`src/rtl/press_classifier.sv`:
```
// Button gesture classifier: turns the debounced level/tick into short, long and double-click pulses.
// Optional event counter output enabled by defining PRESS_CLASSIFIER_STATS_EN.
module press_classifier #(
    parameter int ClkRate   = 10_000_000,
    parameter int TickRate  = 1_000,
    parameter int LongTicks = 800,
    parameter int GapTicks  = 250
) (
    input  logic        clk_i,
    input  logic        rst_ni,
    input  logic        db_level_i,
    input  logic        db_tick_i,
    output logic        short_o,
    output logic        long_o,
    output logic        double_o,
    output logic        hold_o,
    output logic        busy_o
`ifdef PRESS_CLASSIFIER_STATS_EN
    ,
    output logic [15:0] event_cnt_o
`endif
);

    localparam int Div      = ClkRate / TickRate;
    localparam int MaxTicks = (LongTicks > GapTicks) ? LongTicks : GapTicks;
    localparam int PW       = $clog2(Div);
    localparam int TW       = $clog2(MaxTicks + 1);

    localparam logic [PW-1:0] PRESC_LAST = PW'(Div - 1);
    localparam logic [TW-1:0] LONG_T     = TW'(LongTicks);
    localparam logic [TW-1:0] GAP_T      = TW'(GapTicks);
    localparam logic [TW-1:0] MAX_T      = TW'(MaxTicks);

    typedef enum logic [2:0] {
        IDLE,
        PRESS1,
        LONG_HOLD,
        WAIT_GAP,
        PRESS2
    } state_t;

    state_t        state_reg, state_next;
    logic [PW-1:0] presc_reg;
    logic [TW-1:0] timer_reg;
    logic          ptick;
    logic          short_next, long_next, double_next;
    logic          short_reg, long_reg, double_reg, hold_reg, busy_reg;

    assign ptick = (presc_reg == PRESC_LAST);

    // Release is checked before the timer threshold, and press before the gap threshold.
    always_comb begin
        state_next  = state_reg;
        short_next  = 1'b0;
        long_next   = 1'b0;
        double_next = 1'b0;
        case (state_reg)
            IDLE: begin
                if (db_tick_i) state_next = PRESS1;
            end
            PRESS1: begin
                if (!db_level_i) begin
                    state_next = WAIT_GAP;
                end else if (timer_reg == LONG_T) begin
                    state_next = LONG_HOLD;
                    long_next  = 1'b1;
                end
            end
            LONG_HOLD: begin
                if (!db_level_i) state_next = IDLE;
            end
            WAIT_GAP: begin
                if (db_tick_i) begin
                    state_next = PRESS2;
                end else if (timer_reg == GAP_T) begin
                    state_next = IDLE;
                    short_next = 1'b1;
                end
            end
            PRESS2: begin
                if (!db_level_i) begin
                    state_next  = IDLE;
                    double_next = 1'b1;
                end
            end
            default: state_next = IDLE;
        endcase
    end

    always_ff @(posedge clk_i or negedge rst_ni) begin
        if (!rst_ni) begin
            state_reg  <= IDLE;
            presc_reg  <= '0;
            timer_reg  <= '0;
            short_reg  <= 1'b0;
            long_reg   <= 1'b0;
            double_reg <= 1'b0;
            hold_reg   <= 1'b0;
            busy_reg   <= 1'b0;
        end else begin
            state_reg <= state_next;
            // Every state change restarts the time base so thresholds are relative to entry.
            if (state_next != state_reg) begin
                presc_reg <= '0;
                timer_reg <= '0;
            end else begin
                presc_reg <= ptick ? '0 : presc_reg + PW'(1);
                if (ptick && (timer_reg != MAX_T)) timer_reg <= timer_reg + TW'(1);
            end
            short_reg  <= short_next;
            long_reg   <= long_next;
            double_reg <= double_next;
            hold_reg   <= (state_next == LONG_HOLD);
            busy_reg   <= (state_next != IDLE);
        end
    end

    assign short_o  = short_reg;
    assign long_o   = long_reg;
    assign double_o = double_reg;
    assign hold_o   = hold_reg;
    assign busy_o   = busy_reg;

`ifdef PRESS_CLASSIFIER_STATS_EN
    logic [15:0] event_cnt_reg;

    always_ff @(posedge clk_i or negedge rst_ni) begin
        if (!rst_ni) begin
            event_cnt_reg <= '0;
        end else if (short_next || long_next || double_next) begin
            event_cnt_reg <= event_cnt_reg + 16'd1;
        end
    end

    assign event_cnt_o = event_cnt_reg;
`endif

endmodule
```
`config.mk`:
```
export PLATFORM = ihp-sg13g2
export DESIGN_NAME = press_classifier
export DESIGN_NICKNAME = d
export VERILOG_FILES = /design/src/rtl/press_classifier.sv
export SDC_FILE = /design/constraint.sdc
export NUM_CORES = 1
export LEC_CHECK = 0
export BUFFER_PORTS_ARGS = -buffer_cell sg13g2_buf_2
export CORE_MARGIN = 20
export CORE_UTILIZATION = 57
export CTS_CLUSTER_SIZE = 7
export DETAILED_ROUTE_END_ITERATION = 10
export HOLD_SLACK_MARGIN = 0.06
export PLACE_DENSITY = 0.88
export REMOVE_ABC_BUFFERS = 1
export SYNTH_ARGS = -nofsm -noshare
export SYNTH_HDL_FRONTEND = slang
export SYNTH_SLANG_ARGS = --single-unit
```
`constraint.sdc`:
```
create_clock -name clk_i -period 2.7 [get_ports clk_i]
set_input_delay 0.405 -clock clk_i [delete_from_list [all_inputs] [get_ports clk_i]]
set_output_delay 0.405 -clock clk_i [all_outputs]
set_load 0.03 [all_outputs]
```
==> parameters.txt, run 1 <==
Parameter                              Value

Clocking
  Hold-fix buffer count after cts ... 0
  TritonCTS Buffers ... 9
  Number of instances resized during post-cts repair ... 0
  Post-CTS Setup Bufs ... 0
  CTS root buffer ... buf_4
  CTS H-tree depth ... 3
  Source-to-sink clock delay at the later pin of the worst-skew pair ... 0.22 ns
  Total number of clock tree sinks ... 32
  CTS tree ... done
  Longest Clk Path Bufs ... 2
  Clock transition time at the flip-flop clock pins of the worst setup and hold paths ... 0.04 ns

Setup path
  Kind of start point of the critical path ... flop
  Max stage delay on crit path ... 0.24 ns
  Cells along the critical path ... nand2b_1 -> nor3_1 -> o21ai_1 -> a22oi_1 -> buf_1 -> buf_1 -> nor2b_1
  Worst path required time ... 2.79 ns
  Crit path buffers/inverters ... 2
  Slowest cell on the critical path ... dfrbpq_1
  Data arrival, critical path ... 1.59 ns
  Crit-path max FO ... 8
  Type of the worst setup path ... flop to flop
  Most repeated library cell on the critical path ... buf_1
  Element type at the critical path end ... flop
  Family of cells with the greatest summed delay on the critical path ... simple AND/OR/NAND/NOR gates

Floorplanning
  Site row count ... 18
  Tap Count ... 0
  Area inside the core boundary ... 4960 um2
  Die outline height ... 113 um
  Initial core utilization ... 0.616
  Die Wd ... 113 um
  Number of top-level pins ... 9
  Die area ... 12800 um2

Cells and area
  Max reg flops ... 14
  Utilization after layout ... 0.658
  Final net count ... 211
  Antenna diodes ... 0
  Number of filler cells placed in the layout ... 255
  Finished layout cell area ... 3260 um2
  Proportion of layout cells with a drive suffix above 1 ... 0.0878
  Area overhead of the layout relative to synthesis ... 6.70%
  Final cell count without fillers ... 205

STA
  Max Clk Rate ... 666 MHz
  Tightest hold margin ... 0.308 ns
  Setup Skew ... 0.00737 ns
  Sum of negative setup slack ... 0 ns
  RSZ-0062 raised after global routing ... no
  Setup-failing EPs final ... 0
  Share of the clock period used by the worst path after layout ... 0.557
  Relative slew slack ... 0.870
  Final Hold Viols ... 0
  Number of max-fanout violations in the final report ... 0
  Final critical delay including setup and external delays ... 1.50 ns
  Final setup slack of the worst path ... 1.20 ns
  Worst-margin pin slew ... 0.325 ns
  Final count of pins violating max slew ... 0

Pwr
  Switch Pwr ... 0.249 mW
  Share of total power in sequential cells ... 0.633
  Tot Pwr ... 1.15 mW
  Clock share of power ... 0.198
  Worst IR Drop VDD ... 0.00204 V
  Internal power consumption ... 0.901 mW
  Leak Pwr ... 118 nW
  Sw Share ... 0.217
  PwrDens ... 352 nW/um2
  Relative contribution of combinational cells to total power ... 0.170

Yosys
  Post-synth top cells ... dfrbpq_1, and2_1, nor2_1
  Count of distinct cell types in the synthesized netlist ... 25
  Cells taking the most area after synthesis ... dfrbpq_1, and2_1, xnor2_1
  Synth Cell Area ... 3060 um2
  Largest area contributor in the netlist ... dfrbpq_1
  Sequential cell area fraction in the yosys report ... 0.512
  Count of warnings emitted by yosys ... 1
  Post-Synthesis Cells ... 185
  Average cell area after synthesis ... 16.5 um2
  Register bit total from synthesis ... 32
  Portion of synthesized cell area occupied by the leading cell type ... 0.512
  Main synth FF type ... dfrbpq_1
  Cell with the most instances after synthesis ... dfrbpq_1

Routing
  Total routed wirelength ... 4500 um
  Via total after detailed routing ... 1310
  Vias per Instance ... 6.39
  Mean routed wirelength per cell ... 21.9 um
  Drt first-iter violations ... 154
  Residual DRC count ... 0
  Antenna-violating nets left ... 0
  First-pass iteration count of the detailed router ... 4

GRT
  Initial antenna violation count ... 0
  Overall Global Routing Usage ... 0.0538
  Wire length of the first global-routing pass ... 7620 um
  Via count of the first global-routing pass ... 1298
  Residual overflow from global routing ... 0
  Pin count of the biggest net entering global routing ... 9

Placed design
  IO buf count ... 8
  Half-perimeter wire length of the detailed placement result ... 3440 um
  Last weighted congestion value of the routability-driven placer ... 0.464
  Placed cell area ... 3130 um2
  Post-placement cell count ... 196
  Place WS ... 1.15 ns

Run
  Count of maximum capacitance violations ... 0

Worst hold path
  Class of the most critical hold timing path ... flop to flop

Run status
  Result of the run ... completed
==> placed cells by master (no fill, tap or decap), drive strengths merged <==
cell	count
xnor2	12
nand3	8
o21ai	6
a22oi	1
and3	7
inv	12
xor2	10
nand2	13
and2	22
nor2b	7
a21o	2
or2	1
nand2b	5
a221oi	1
and4	2
nand4	5
nor4	4
dfrbpq	32
a21oi	3
buf	26
nor3	10
nor2	16
==> power groups by stage <==
stage,sequential [mW],combinational [mW],clock [mW]
detailed placement,0.734,0.195,0
CTS,0.727,0.196,0.232
global placement,0.731,0.185,0
global route,0.732,0.220,0.249
floorplan,0.737,0.124,0
finish,0.727,0.195,0.228
==> per-layer routing <==
metal / global-route usage / wire length, um / vias up
Metal5: 0 / 0 / -
Metal4: 0 / 115 / 0
Metal3: 0.0770 / 1950 / 25
Metal2: 0.147 / 2440 / 604
Metal1: - / - / 681
==> logic make-up (layout without fill, tap and decap cells) <==
kind of cell | count (synthesis) | count (layout) | share of synthesized area
and+or+nand+nor | 100 | 100 | 0.298
DFF | 32 | 32 | 0.512
xor gates and xnor gates | 22 | 22 | 0.104
buffers and inverters | 18 | 38 | 0.0421
AOI/OAI and AO/OA | 13 | 13 | 0.0433
==> final timing paths <==
check / end / slack (ns) / start / depth (start not counted)
worst max-delay path: presc_reg[0] / 1.20 / state_reg[2] / 7
worst min-delay path: presc_reg[0] / 0.31 / presc_reg[0] / 1
worst max register to register: presc_reg[0] / 1.20 / state_reg[2] / 7
worst min register to register: presc_reg[0] / 0.31 / presc_reg[0] / 1
max in group asynchronous: hold_o / 1.81 / rst_ni / 3
min in group asynchronous: presc_reg[1] / 0.39 / rst_ni / 1
==> final cells by class <==
type | instances | area [um2] | area share
sequential | 32 | 1570 | 0.480
timing repair buffer | 17 | 138 | 0.0422
inverter | 12 | 65.3 | 0.0200
clock buffer | 9 | 131 | 0.0400
multi-input combinational | 135 | 1360 | 0.417
==> worst register-to-register path, stage by stage (launching register included) <==
cell and delay [ns]:
dfrbpq_1 0.24, nand2b_1 0.15, nor3_1 0.17, o21ai_1 0.19, a22oi_1 0.16, buf_1 0.18, buf_1 0.17, nor2b_1 0.12
Note: power is estimated with default switching activity, not from simulation.
==> inputs of run 2 (changes only) <==
- ABC_AREA: default -> 1
- clock period: 2.7 -> 1.5 ns (I/O delays scaled with it)
==> run 2 against run 1 <==
  * Fmax rose by 13%
  * Register-to-register slack got worse by 1.0 ns
  * Sequential share of layout area rose by 0.46 points
  * Final cell count rose by 9.3%
  * Global-route usage rose by 0.28 points
  * Largest cell class unchanged
  * Critical path depth rose by 2
  * Via count rose by 6.6%
  * Clock-buffer cell count did not move
  * Hold slack got worse by 0.12 ns
==> parameters.txt, run 2 <==
Parameter                              Value

Setup path
  Reg-to-reg startpoint ... presc_reg[0]
  Kind of start point of the critical path ... flop
  Slowest cell on the critical path ... dfrbpq_1
  Crit path buffers/inverters ... 1 (-1)
  Type of the worst setup path ... flop to flop
  Worst path required time ... 1.60 ns (-1.19 ns)
  Element type at the critical path end ... flop
  Max stage delay on crit path ... 0.21 ns (-0.03 ns)
  Crit-path max FO ... 4 (-4)
  Data arrival, critical path ... 1.42 ns (-0.17 ns)
  Most repeated library cell on the critical path ... nor2_1
  Startpoint of the most critical setup path ... presc_reg[0]
  Cells along the critical path ... nand3_1 -> nor2_1 -> inv_1 -> nor4_2 -> nand2_2 -> nor2b_2 -> nand2_1 -> xnor2_1 -> nor2_1
  Family of cells with the greatest summed delay on the critical path ... simple AND/OR/NAND/NOR gates

STA
  Worst-margin pin slew ... 0.289 ns (-0.0359 ns)
  Sum of negative setup slack ... 0 ns (unchanged)
  Final critical delay including setup and external delays ... 1.33 ns (-0.178 ns)
  Share of the clock period used by the worst path after layout ... 0.883 (+0.327)
  Setup-failing EPs final ... 0 (unchanged)
  Number of max-fanout violations in the final report ... 0 (unchanged)
  Final count of pins violating max slew ... 0 (unchanged)
  Max Clk Rate ... 755 MHz (+13%)
  Final Hold Viols ... 0 (unchanged)
  Setup Skew ... 0.00565 ns (-0.00172 ns)
  Relative slew slack ... 0.885 (+0.0143)
  RSZ-0062 raised after global routing ... no

Clocking
  Source-to-sink clock delay at the later pin of the worst-skew pair ... 0.22 ns (about the same)
  CTS H-tree depth ... 3 (unchanged)
  TritonCTS Buffers ... 9 (unchanged)
  Total number of clock tree sinks ... 32 (unchanged)
  Clock transition time at the flip-flop clock pins of the worst setup and hold paths ... 0.04 ns (about the same)
  CTS root buffer ... buf_4
  Hold-fix buffer count after cts ... 0 (unchanged)
  Longest Clk Path Bufs ... 2 (unchanged)
  CTS tree ... done

GRT
  Initial antenna violation count ... 0 (unchanged)
  Pin count of the biggest net entering global routing ... 9 (unchanged)
  Overall Global Routing Usage ... 0.0566 (+0.00279)
  Residual overflow from global routing ... 0 (unchanged)
  Wire length of the first global-routing pass ... 7800 um (+2.3%)
  Via count of the first global-routing pass ... 1413 (+8.9%)

Routing
  Mean routed wirelength per cell ... 19.6 um (-11%)
  Drt first-iter violations ... 62 (-60%)
  Vias per Instance ... 6.24 (-2.4%)
  Antenna-violating nets left ... 0 (unchanged)
  Residual DRC count ... 0 (unchanged)
  Total routed wirelength ... 4390 um (-2.3%)
  Via total after detailed routing ... 1397 (+6.6%)
  First-pass iteration count of the detailed router ... 4 (unchanged)

Floorplanning
  Tap Count ... 0 (unchanged)
  Initial core utilization ... 0.606 (-0.0103)
  Site row count ... 18 (unchanged)
  Area inside the core boundary ... 4900 um2 (-1.3%)
  Die outline height ... 112 um (-0.97%)
  Die Wd ... 112 um (-0.97%)
  Die area ... 12600 um2 (-1.9%)
  Number of top-level pins ... 9 (unchanged)

Placed design
  IO buf count ... 8 (unchanged)
  Last weighted congestion value of the routability-driven placer ... 0.463 (-0.24%)
  Half-perimeter wire length of the detailed placement result ... 3400 um (-1.1%)
  Post-placement cell count ... 213 (+8.7%)
  Placed cell area ... 3080 um2 (-1.6%)

Run status
  Result of the run ... completed

Cells and area
  Final cell count without fillers ... 224 (+9.3%)
  Proportion of layout cells with a drive suffix above 1 ... 0.125 (+0.0372)
  Finished layout cell area ... 3230 um2 (-0.95%)
  Max reg flops ... 14 (unchanged)
  Area overhead of the layout relative to synthesis ... 8.92%
  Commonest non-fill, non-tap cell in the layout ... nor2_1
  Antenna diodes ... 0 (unchanged)
  Final net count ... 230 (+9.0%)
  Most frequent cells in the layout ... nor2_1, dfrbpq_1, inv_1

Yosys
  Average cell area after synthesis ... 14.9 um2 (-9.8%)
  Largest area contributor in the netlist ... dfrbpq_1
  Main synth FF type ... dfrbpq_1
  Post-Synthesis Cells ... 199 (+7.6%)
  Register bit total from synthesis ... 32 (unchanged)
  Sequential cell area fraction in the yosys report ... 0.528 (+0.0157)
  Portion of synthesized cell area occupied by the leading cell type ... 0.528 (+0.0157)
  Count of warnings emitted by yosys ... 1 (unchanged)
  Post-synth top cells ... nor2_1, dfrbpq_1, inv_1
  Cells taking the most area after synthesis ... dfrbpq_1, nor2_1, nor3_1
  Count of distinct cell types in the synthesized netlist ... 22 (-12%)
  Synth Cell Area ... 2970 um2 (-3.0%)
  Cell with the most instances after synthesis ... nor2_1

Run
  Count of maximum capacitance violations ... 0 (unchanged)

Pwr
  Worst IR Drop VDD ... 0.00657 V (+220%)
  Leak Pwr ... 119 nW (+0.22%)
  PwrDens ... 656 nW/um2 (+86%)

Worst hold path
  Worst hold path startpoint ... db_level_i
  Class of the most critical hold timing path ... primary input to flop
## run 2: changes by cell type after synthesis, moves of 10 or more
cell     before  now
nor2_1       16   37
and2_1       22    2
inv_1        12   30
nor3_1       10   24
xnor2_1      12    2
xor2_1       10    0
## run 2: logic make-up (layout without fill, tap and decap cells)
kind of cell,count (synthesis),in the layout,share of synthesized area
and+or+nand+nor,127,127,0.383
DFF,32,32,0.528
buffers and inverters,31,56,0.0581
AOI/OAI and AO/OA,7,7,0.0214
xor gates and xnor gates,2,2,0.00978
## run 2: cell type report
cell class	count	area (um2)
flip-flops and latches	32	1570
fillers	243	1670
inverters	30	163
repair buffers	17	140
clock buffers	9	131
multi-input cells	136	1230
## run 2: path summary, 6_finish.rpt
| check | endpoint | slack, ns | depth (start not counted) |
|---|---|---|---|
| max in group asynchronous | presc_reg[1] | 0.98 | 2 |
| setup / recovery | timer_reg[9] | 0.17 | 9 |
| setup reg to reg | timer_reg[9] | 0.17 | 9 |
| hold / removal | double_o | 0.18 | 2 |
| hold reg to reg | presc_reg[0] | 0.29 | 1 |
| min in group asynchronous | presc_reg[12] | 0.22 | 1 |
## run 2: where the power goes
group / internal (mW) / switching (mW) / total [mW]
registers: 1.28 / 0.0440 / 1.33
logic: 0.124 / 0.269 / 0.392
clock network: 0.218 / 0.182 / 0.400
total: 1.63 / 0.494 / 2.12
## run 2: routing by layer
layer	vias up	routed length, um	track usage
Metal1	735	-	-
Metal2	639	2290	0.140
Metal3	23	1980	0.0921
Metal4	0	123	0
Metal5	-	0	0
## run 2: what timing repair did
item / in CTS / in global routing
gates resized for setup: 0 / 1
endpoints found under the setup margin: 0 / 4
setup buffers: 0 / 2
## run 2: per-stage QoR
| step | setup slack, ns | power, mW | util | hold slack (ns) |
|---|---|---|---|---|
| floorplan | 0.353 | 1.58 | - | 0.260 |
| global placement | 0.180 | 1.71 | 0.629 | 0.270 |
| detailed placement | 0.128 | 1.72 | 0.629 | 0.277 |
| CTS | 0.111 | 2.12 | 0.656 | 0.177 |
| global route | 0.000208 | 2.23 | 0.660 | 0.175 |
| finish | 0.175 | 2.12 | 0.660 | 0.183 |
